## src/rtl/full_adder_pkg.sv

```systemverilog
// Shared constants and the arithmetic reference for the full_adder block.
package full_adder_pkg;

  localparam int FA_MAX_WIDTH = 64;

  // Exact unsigned sum x + y + c_in, one bit wider than the operands.
  function automatic logic [FA_MAX_WIDTH:0] fa_ref(
    input logic [FA_MAX_WIDTH-1:0] x,
    input logic [FA_MAX_WIDTH-1:0] y,
    input logic                    c_in
  );
    return {1'b0, x} + {1'b0, y} + {{FA_MAX_WIDTH{1'b0}}, c_in};
  endfunction

endpackage

```

## src/rtl/full_adder_cell.sv

```systemverilog
// Combinational 1-bit full-adder cell; the leaf of the ripple-carry chain.
module full_adder_cell (
  input  logic a,
  input  logic b,
  input  logic ci,
  output logic sum,
  output logic co
);

  assign sum = a ^ b ^ ci;
  assign co  = (a & b) | (ci & (a ^ b));

endmodule

```

## src/rtl/full_adder.sv

```systemverilog
// Registered ripple-carry adder: {c_out, s} = x + y + c_in with one cycle of
// latency and a valid flag. Optional macro FULL_ADDER_OVF_EN adds a registered
// two's-complement overflow output ovf.
module full_adder
  import full_adder_pkg::*;
#(
  parameter int WIDTH = 1
) (
  input  logic             clk,
  input  logic             rst_n,
  input  logic             in_valid,
  input  logic [WIDTH-1:0] x,
  input  logic [WIDTH-1:0] y,
  input  logic             c_in,
  output logic             out_valid,
  output logic [WIDTH-1:0] s,
  output logic             c_out
`ifdef FULL_ADDER_OVF_EN
  ,
  output logic             ovf
`endif
);

  if (WIDTH < 1 || WIDTH > FA_MAX_WIDTH) begin : g_bad_width
    $error("full_adder: WIDTH out of range 1..%0d", FA_MAX_WIDTH);
  end

  // ---- stage p0: combinational carry chain from the input ports ----
  logic [WIDTH:0]   carry_p0;
  logic [WIDTH-1:0] sum_p0;

  assign carry_p0[0] = c_in;

  for (genvar i = 0; i < WIDTH; i++) begin : g_cell
    full_adder_cell u_cell (
      .a   (x[i]),
      .b   (y[i]),
      .ci  (carry_p0[i]),
      .sum (sum_p0[i]),
      .co  (carry_p0[i+1])
    );
  end

  // ---- stage p1: output registers ----

  // Valid flag follows in_valid by one cycle; a reset discards anything in flight.
  always_ff @(posedge clk or negedge rst_n) begin
    if (!rst_n) out_valid <= 1'b0;
    else        out_valid <= in_valid;
  end

  // Result registers load only on a valid input, so idle inputs cannot disturb them.
  always_ff @(posedge clk or negedge rst_n) begin
    if (!rst_n) begin
      s     <= '0;
      c_out <= 1'b0;
    end else if (in_valid) begin
      s     <= sum_p0;
      c_out <= carry_p0[WIDTH];
    end
  end

`ifdef FULL_ADDER_OVF_EN
  // Signed overflow: carry into the sign bit differs from carry out of it.
  always_ff @(posedge clk or negedge rst_n) begin
    if (!rst_n)        ovf <= 1'b0;
    else if (in_valid) ovf <= carry_p0[WIDTH] ^ carry_p0[WIDTH-1];
  end
`endif

endmodule

```

## config.mk

```make
export PLATFORM = asap7
export DESIGN_NAME = full_adder
export DESIGN_NICKNAME = d
export VERILOG_FILES = /design/src/rtl/full_adder_pkg.sv /design/src/rtl/full_adder_cell.sv /design/src/rtl/full_adder.sv
export SDC_FILE = /design/constraint.sdc
export NUM_CORES = 1
export LEC_CHECK = 0
export ABC_AREA = 1
export BUFFER_PORTS_ARGS = -buffer_cell BUFx4_ASAP7_75t_R
export CAP_MARGIN = 20
export CORE_AREA = 0.5 0.5 4.6 4.8
export CORNER = WC
export CTS_CLUSTER_DIAMETER = 30
export DETAILED_ROUTE_END_ITERATION = 10
export DIE_AREA = 0 0 5.1 5.3
export MAX_ROUTING_LAYER = M5
export PLACE_DENSITY_LB_ADDON = 0.12
export SYNTH_ARGS = -nofsm -noshare
export SYNTH_HDL_FRONTEND = slang
export SYNTH_HIERARCHICAL = 1
export SYNTH_MINIMUM_KEEP_SIZE = 0
export SYNTH_SLANG_ARGS = --single-unit
```

## constraint.sdc

```tcl
# times in ps, capacitances in fF
create_clock -name clk -period 250 [get_ports clk]
set_input_delay 37.5 -clock clk [delete_from_list [all_inputs] [get_ports clk]]
set_output_delay 37.5 -clock clk [all_outputs]
set_load 3 [all_outputs]
```

==> flow_metrics.env, run 1 <==
export IMPL_postPlaceCellArea_sq_um=3.91
export IMPL_antenna_cells=0
export IMPL_crit_chain="INVx1, BUFx4"
export IMPL_finalHoldViolations=0
export IMPL_tightest_slew_ps=97.2
export IMPL_cts_tree="done"
export IMPL_initial_utilization_pct=13.0
export IMPL_drt_wl_total_microns=29
export IMPL_routed_via_density=2.57
export IMPL_yosysUniqueCellTypes=8
export IMPL_fill_cells=82
export IMPL_die_width_microns=5.10
export IMPL_hp_class="in -> async"
export IMPL_portBuffers=8
export IMPL_r2r_cells=2
export IMPL_setup_viol=0
export IMPL_grt_pass1_wl_microns=50
export IMPL_core_sq_um=16.4
export IMPL_instances_no_fill=60
export IMPL_yosys_area_top_type="DFFASRHQNx1"
export IMPL_critPathLaunchType="flip-flop"
export IMPL_die_area_sq_um=27.0
export IMPL_cts_root_buf="BUFx2"
export IMPL_multi_input_area_sq_um=0.671
export IMPL_cts_repair_resized=0
export IMPL_yosysSeqAreaShare_pct=53.4
export IMPL_synth_top_cell_area_share_pct=53.4
export IMPL_grt_pass1_vias=148
export IMPL_synthesis_area_sq_um=2.13
export IMPL_grt_max_degree=6
export IMPL_overflow=0
export IMPL_endpoint_kind="output pin"
export IMPL_crit_arrival_ps=205
export IMPL_fp_dieH_microns=5.30
export IMPL_syn_to_final_growth_pct=104
export IMPL_cp_required_ps=213
export IMPL_p_total_mw=0.0392
export IMPL_max_cap_violations=0
export IMPL_yosysWarnings=33
export IMPL_ctsHtreeMaxLevel=1
export IMPL_crit_fanout=2
export IMPL_rsz0062_at_grt="false"
export IMPL_leakagePower_nw=34.9
export IMPL_irDropWorstVdd_v=0.00157
export IMPL_path_class="reg -> out"
export IMPL_synthTopCellsByArea="DFFASRHQNx1, OAI21x1, FAx1"
export IMPL_cellPowerDensity_mw_per_mm2=9010
export IMPL_nets=38
export IMPL_routedWlPerCell_microns=0.483
export IMPL_slew_viol_final=0
export IMPL_fin_skew_ps=0
export IMPL_slowest_stage="DFFASRHQNx1"
export IMPL_drc_errors=0
export IMPL_drt_first_pass_iters=2
export IMPL_drt_iter0_drc=4
export IMPL_boundaryPins=9
export IMPL_synthCells=14
export IMPL_dp_cells=54
export IMPL_maxSlewHeadroom_pct=69.6
export IMPL_fin_crit_ps=242
export IMPL_ys_seq_elements=3
export IMPL_row_count=15
export IMPL_max_freq_mhz=4120
export IMPL_clock_latency_ps=49
export IMPL_cts_sinks=3
export IMPL_cts_buffers=3
export IMPL_period_share_pct=97.0
export IMPL_dp_hpwl_microns=27.8
export IMPL_whs_ps=7.86
export IMPL_fin_util_pct=26.5
export IMPL_status="finished, final reports clean"
export IMPL_path_clk_slew_ps=14
export IMPL_globalplace_congestion=0.509
export IMPL_final_area_sq_um=4.34
export IMPL_max_stage_delay_ps=96
export IMPL_vias=154
export IMPL_syn_area_per_cell_sq_um=0.152
export IMPL_drive_gt1_share_pct=56.7
export IMPL_regArea_sq_um=1.14
export IMPL_ant_nets=0
export IMPL_grtUsageTotal_pct=2.27
export IMPL_ctsLongestPathBuffers=2
Yosys cell counts:
cell / instances
OAI21x1: 2
NAND2x1: 1
FAx1: 1
DFFASRHQNx1: 3
INVx1: 3
INVx3: 2
TIEHIx1: 1
NAND2x2: 1
final timing paths:
path	slack [ps]	endpoint	from
min	8	s	rst_n
max in group asynchronous	226	c_out	rst_n
min in group clk	12	out_valid	in_valid
max reg2reg	72	s	s
max	8	c_out	c_out
min reg2reg	81	c_out	c_out
cell usage in the layout (no fill, tap or decap):
| cell | Yosys | routed |
|---|---|---|
| INVx3 | 2 | 2 |
| NAND2x1 | 1 | 1 |
| FAx1 | 1 | 1 |
| BUFx2 | 0 | 6 |
| NAND2x2 | 1 | 1 |
| TIEHIx1 | 1 | 3 |
| BUFx4 | 0 | 8 |
| INVx1 | 3 | 3 |
| DFFASRHQNx1 | 3 | 3 |
| OAI21x1 | 2 | 2 |
state kept, by name, summed over array words and instances (netlist names):
signal     cells
c_out          1
s              1
out_valid      1
critical path, delay by kind of cell, from the launching register on:
family | cells | cell delay (ps)
flip-flops | 1 | 96
buffers and inverters | 2 | 60
cell families after synthesis:
kind of cell	after synthesis	synth area share [%]
flops	3	53.4
compound gates	2	11.0
simple gates	2	11.0
fa+ha+maj	1	9.59
other cells	1	2.05
buf+inv	5	13.0
cell type report:
| class | count | area share, % |
|---|---|---|
| tie cells | 3 | 3.02 |
| inverters | 5 | 6.38 |
| repair buffers | 10 | 22.1 |
| well taps | 30 | 20.1 |
| flip-flops and latches | 3 | 26.2 |
| multi-input cells | 5 | 15.4 |
| clock buffers | 4 | 6.71 |
metal layers:
layer / wire length, microns / vias up / track usage [%] / part of all wire [%]
M1: - / 64 / - / -
M2: 10 / 73 / 3.26 / 34
M3: 11 / 15 / 2.57 / 38
M4: 5 / 2 / 1.59 / 17
M5: 1 / 0 / 1.50 / 3.4
M6: 0 / 0 / - / 0
M7: 0 / - / - / 0
power by group:
group / internal [mW] / total (mW) / switching (mW)
Combinational: 0.00539 / 0.0105 / 0.00511
Sequential: 0.0104 / 0.0111 / 0.000624
Clock: 0.0124 / 0.0176 / 0.00519
Total: 0.0282 / 0.0392 / 0.0109
through the flow:
stage	setup WS (ps)	setup TNS (ps)
after floorplan	43.0	0
after global placement	-5.57	-5.57
after detailed placement	-6.60	-6.60
after CTS	5.04	0
after global routing	1.67	0
final	7.53	0
timing repair:
item / CTS / global route
hold buffers: 1 / 0
endpoints found under the hold margin: 3 / 0
endpoints found under the setup margin: 0 / 1
setup buffers: 0 / 1
Power figures use the tool's default switching activity.
==> run 2: changes to the inputs <==
- clock period: 250 -> 280 ps (I/O delays scaled with it)
==> run 2 against run 1 <==
Clock-buffer cell count stayed put. Critical path depth unchanged. Sequential power is 9.9% lower. Highest routed layer unchanged. First-iteration DRC count stayed put. Worst setup slack improved by 25 ps. Power shrank 12%. Register-to-register slack better by 54 ps. Via count shrank 5.8%.
==> flow_metrics.env, run 2 (synthesis gave the netlist of run 1 again) <==
export IMPL_leakagePower_nw=34.0
export IMPL_initial_utilization_pct=13.0
export IMPL_tns_ps=0
export IMPL_cts_buffers=3
export IMPL_tightest_slew_ps=97.2
export IMPL_routedWlPerCell_microns=0.475
export IMPL_grt_pass1_vias=148
export IMPL_drt_wl_total_microns=28
export IMPL_reg2reg_from="s"
export IMPL_ctsLongestPathBuffers=2
export IMPL_syn_to_final_growth_pct=101
export IMPL_cts_sinks=3
export IMPL_die_area_sq_um=27.0
export IMPL_die_width_microns=5.10
export IMPL_drt_iter0_drc=4
export IMPL_hp_class="in -> async"
export IMPL_drc_errors=0
export IMPL_wl_m2_microns=10
export IMPL_place_ws_ps=18.9
export IMPL_ant_nets=0
export IMPL_fin_skew_ps=0
export IMPL_layout_commonest_cell="BUFx4"
export IMPL_period_share_pct=88.2
export IMPL_endpoint_kind="output pin"
export IMPL_max_cap_violations=0
export IMPL_globalplace_congestion=0.509
export IMPL_crit_arrival_ps=205
export IMPL_row_count=15
export IMPL_maxSlewHeadroom_pct=69.6
export IMPL_portBuffers=8
export IMPL_clock_latency_ps=49
export IMPL_grt_max_degree=6
export IMPL_path_clk_slew_ps=14
export IMPL_path_class="reg -> out"
export IMPL_rrSetupSlack_ps=126
export IMPL_finalHoldViolations=0
export IMPL_drive_gt1_share_pct=55.2
export IMPL_grtUsageTotal_pct=2.27
export IMPL_critPathLaunchType="flip-flop"
export IMPL_r2r_cells=1
export IMPL_drt_first_pass_iters=2
export IMPL_slew_viol_final=0
export IMPL_fp_dieH_microns=5.30
export IMPL_cts_root_buf="BUFx2"
export IMPL_dr_wl_m3_microns=10
export IMPL_status="finished, final reports clean"
export IMPL_fin_util_pct=26.0
export IMPL_fill_cells=80
export IMPL_ctsHtreeMaxLevel=1
export IMPL_dp_hpwl_microns=27.8
export IMPL_timing_rr_end="s"
export IMPL_boundaryPins=9
export IMPL_mostFrequentLayoutCells="BUFx4, BUFx2, INVx1, DFFASRHQNx1, TIEHIx1"
export IMPL_nets=37
export IMPL_irDropWorstVdd_v=0.00140
export IMPL_setup_viol=0
export IMPL_overflow=0
export IMPL_antenna_cells=0
export IMPL_crit_fanout=2
export IMPL_vias=145
export IMPL_cellPowerDensity_mw_per_mm2=8060
export IMPL_grt_pass1_wl_microns=50
export IMPL_cp_required_ps=238
export IMPL_timing_final_ws_setup_ps=32.9
export IMPL_routed_via_density=2.46
export IMPL_wl_m4_microns=5
export IMPL_max_freq_mhz=4050
export IMPL_fin_crit_ps=247
export IMPL_top_regs="c_out: 1 flops, out_valid: 1 flops, s: 1 flops"
export IMPL_rsz0062_at_grt="false"
export IMPL_cts_tree="done"
export IMPL_core_sq_um=16.4
run 2: worst max path at each step:
stage / depth (start not counted) / start / end / slack (ps)
after global placement: 5 / y / s / 20
after floorplan: 4 / y / s / 68
after detailed placement: 5 / y / s / 19
after global routing: 2 / s / s / 24
final: 2 / s / s / 33
after CTS: 2 / s / s / 31
run 2: per-layer routing:
metal	part of all wire, %	GRT usage [%]	vias to the layer above
M2	36	3.26	68
M1	-	-	62
M3	36	2.57	13
M6	0	-	0
M7	0	-	-
M4	18	1.59	2
M5	3.6	1.50	0
run 2: timing repair:
action | in CTS | in global routing
setup buffers | 0 | 0
hold buffers | 1 | 0
resized for setup | 0 | 0
hold endpoints to repair | 3 | 0
run 2: critical path, cell delays in order, from the launching register on:
cell	delay, ps
DFFASRHQNx1	96
INVx1	20
BUFx4	40
run 2: layout make-up:
| type | count | area (sq um) | share of cell area, % |
|---|---|---|---|
| tie | 3 | 0.131 | 3.07 |
| inverter | 5 | 0.277 | 6.48 |
| timing repair buffer | 9 | 0.889 | 20.8 |
| multi-input combinational | 5 | 0.671 | 15.7 |
| tap | 30 | 0.875 | 20.5 |
| clock buffer | 4 | 0.292 | 6.83 |
| sequential | 3 | 1.14 | 26.6 |
run 2: where the power goes:
group	leakage, nW	internal (mW)	switching (mW)
combinational	23.0	0.00441	0.00430
clock	3.77	0.0111	0.00463
sequential	7.25	0.00930	0.000685
run 2: through the flow:
stage / hold WS [ps] / instances / area (sq um) / power, mW
floorplan: 13.8 / 16 / 2.22 / 0.0146
global placement: 42.5 / 54 / 3.91 / 0.0188
detailed placement: 42.5 / 54 / 3.91 / 0.0188
CTS: 11.8 / 59 / 4.27 / 0.0348
global route: 9.84 / 59 / 4.27 / 0.0358
finish: 12.3 / 59 / 4.27 / 0.0344
==> run 3: changes to the inputs <==
- ABC_AREA: 1 -> not set
- CELL_PAD_IN_SITES_DETAIL_PLACEMENT: not set -> 1
- CELL_PAD_IN_SITES_GLOBAL_PLACEMENT: not set -> 2
- clock period: 280 -> 210 ps (I/O delays scaled with it)
==> run 3 against run 2 <==
The flow now finishes with violations (setup timing). Via count is 17% higher. Sequential cell count stayed put. Sequential share of layout area is 1.9 points lower. Combinational power is 69% higher. Non-clock buffer count is 4 higher. Synthesized cell count stayed put. Hold slack better by 11 ps. Global-route usage is 0.58 points higher. Design area is 7.8% higher. Final cell count is 6.8% higher. Worst setup slack worse by 49 ps. Clock power is 35% higher. Critical endpoint is now c_out. Largest cell class is now non-clock buffers. Largest power group unchanged.
==> flow_metrics.env, run 3 <==
export IMPL_status="complete, but fails checks"
export IMPL_violations="setup timing"
export IMPL_syn_to_final_growth_pct=126
export IMPL_initial_utilization_pct=12.4
export IMPL_drt_wl_total_microns=35
export IMPL_grt_pass1_wl_microns=62
export IMPL_synthCells=14
export IMPL_clock_latency_ps=49
export IMPL_grt_max_degree=6
export IMPL_synthTopCellsByArea="DFFASRHQNx1, AO21x2, FAx1"
export IMPL_dp_cells=54
export IMPL_drt_first_pass_iters=1
export IMPL_syn_area_per_cell_sq_um=0.146
export IMPL_dr_wl_m3_microns=15
export IMPL_synth_top_cell_area_share_pct=55.7
export IMPL_wl_m2_microns=11
export IMPL_multi_input_area_sq_um=0.583
export IMPL_vias=169
export IMPL_reg2reg_from="c_out"
export IMPL_cts_sinks=3
export IMPL_antenna_cells=0
export IMPL_row_count=15
export IMPL_maxSlewHeadroom_pct=68.9
export IMPL_leakagePower_nw=41.7
export IMPL_synth_compound_area_share_pct=10.0
export IMPL_cts_buffers=3
export IMPL_max_cap_violations=0
export IMPL_boundaryPins=9
export IMPL_timing_final_ws_setup_ps=-16.0
export IMPL_fill_cells=97
export IMPL_p_total_mw=0.0489
export IMPL_wl_m4_microns=3
export IMPL_core_sq_um=16.4
export IMPL_yosysWarnings=33
export IMPL_mostFrequentLayoutCells="BUFx2, BUFx4"
export IMPL_irDropWorstVdd_v=0.00179
export IMPL_ant_nets=0
export IMPL_fin_crit_ps=226
export IMPL_ys_seq_elements=3
export IMPL_fp_dieH_microns=5.30
export IMPL_tightest_slew_ps=99.7
export IMPL_cp_required_ps=179
export IMPL_drive_gt1_share_pct=63.6
export IMPL_synth_comb_area_leader="buffers and inverters"
export IMPL_crit_start="c_out"
export IMPL_tns_ps=-33.4
export IMPL_yosysUniqueCellTypes=7
export IMPL_fin_skew_ps=0
export IMPL_setup_viol=3
export IMPL_max_freq_mhz=4420
export IMPL_portBuffers=8
export IMPL_yosys_area_top_type="DFFASRHQNx1"
export IMPL_rsz0062_at_grt="true"
export IMPL_critPathLaunchType="flip-flop"
export IMPL_finalHoldViolations=0
export IMPL_cts_root_buf="BUFx2"
export IMPL_hp_class="in -> async"
export IMPL_top_regs="c_out: 1 flops, out_valid: 1 flops, s: 1 flops"
export IMPL_synthSimpleGateAreaFrac_pct=8.57
export IMPL_slew_viol_final=0
export IMPL_period_share_pct=108
export IMPL_cellPowerDensity_mw_per_mm2=10600
export IMPL_cts_tree="done"
export IMPL_nets=41
export IMPL_path_class="reg -> out"
export IMPL_globalplace_congestion=0.526
export IMPL_yosysSeqAreaShare_pct=55.7
export IMPL_crit_arrival_ps=195
export IMPL_grt_pass1_vias=177
export IMPL_whs_ps=23.3
export IMPL_synthAdderAreaFrac_pct=10.0
export IMPL_crit_fanout=2
export IMPL_regArea_sq_um=1.14
export IMPL_synth_main_ff_cell="DFFASRHQNx1"
export IMPL_instances_no_fill=63
export IMPL_drt_iter0_drc=0
export IMPL_grtUsageTotal_pct=2.85
export IMPL_synthTopCellsByCount="DFFASRHQNx1, INVx1, AO21x2, INVx3, NOR2x1"
export IMPL_die_area_sq_um=27.0
export IMPL_layout_commonest_cell="BUFx2"
export IMPL_place_ws_ps=-35.5
export IMPL_ctsHtreeMaxLevel=1
export IMPL_die_width_microns=5.10
export IMPL_routed_via_density=2.68
export IMPL_drc_errors=0
export IMPL_ctsLongestPathBuffers=2
export IMPL_overflow=0
export IMPL_synthesis_area_sq_um=2.04
export IMPL_async_reset_ff_share_pct=100
export IMPL_dp_hpwl_microns=29.8
export IMPL_endpoint_kind="output pin"
export IMPL_synthXorXnorAreaFrac_pct=0
export IMPL_routedWlPerCell_microns=0.556
export IMPL_path_clk_slew_ps=14
==> run 3: cell types whose count changed after synthesis, sizes merged <==
cell,delta
NOR2,+2
OAI21,-2
AO21,+2
NAND2,-2
==> run 3: through the flow <==
step                util [%]  area (sq um)
finish                  28.1          4.61
global route            28.1          4.61
detailed placement      23.3          3.82
floorplan                  -          2.13
global placement        23.3          3.82
CTS                     27.2          4.46
==> run 3: layer usage <==
layer  track usage, %  share of wire (%)  vias to the layer above
M3               3.18                 43                       12
M4                  0                8.6                        8
M6                  -                  0                        0
M5               3.83                 11                        0
M1                  -                  -                       70
M2               4.08                 31                       79
M7                  -                  0                        -
==> run 3: path summary, 6_finish.rpt <==
kind | cells after the start | slack (ps) | to
max | 2 | -16 | c_out
min in group clk | 2 | 28 | out_valid
min | 3 | 23 | c_out
max in group asynchronous | 3 | 170 | s
min reg2reg | 3 | 135 | s
max reg2reg | 3 | 10 | c_out
==> run 3: timing repair <==
item                                   CTS  global route
resized for setup                        6             0
endpoints found under the hold margin    3             4
hold buffers                             1             2
setup endpoints to repair                3             3
setup buffers                            2             0
pin swaps                                0             0
==> run 3: critical path: stages, from the launching register on <==
cell and delay (ps):
DFFASRHQNx1 91, INVx1 25, BUFx6f 29
==> run 3: cells by family (layout without fill, tap and decap cells) <==
family	Yosys count	after routing
other	1	3
flip-flops	3	3
AND/OR/NAND/NOR	2	2
buffers and inverters	5	22
AO/OA/AOI/OAI	2	2
adder cells (fa/ha/maj)	1	1
==> run 3: report_power, final <==
group | internal, mW | switching, mW | leakage, nW
combinational | 0.00867 | 0.00598 | 30.6
clock | 0.0148 | 0.00641 | 3.77
sequential | 0.0124 | 0.000644 | 7.25
==> run 3: final cells by class <==
class                      instances  share of cell area (%)
tie                                3                    2.85
tap                               30                    19.0
clock buffer                       4                    6.33
multi-input combinational          5                    12.7
inverter                           5                    6.01
sequential                         3                    24.7
timing repair buffer              13                    28.5
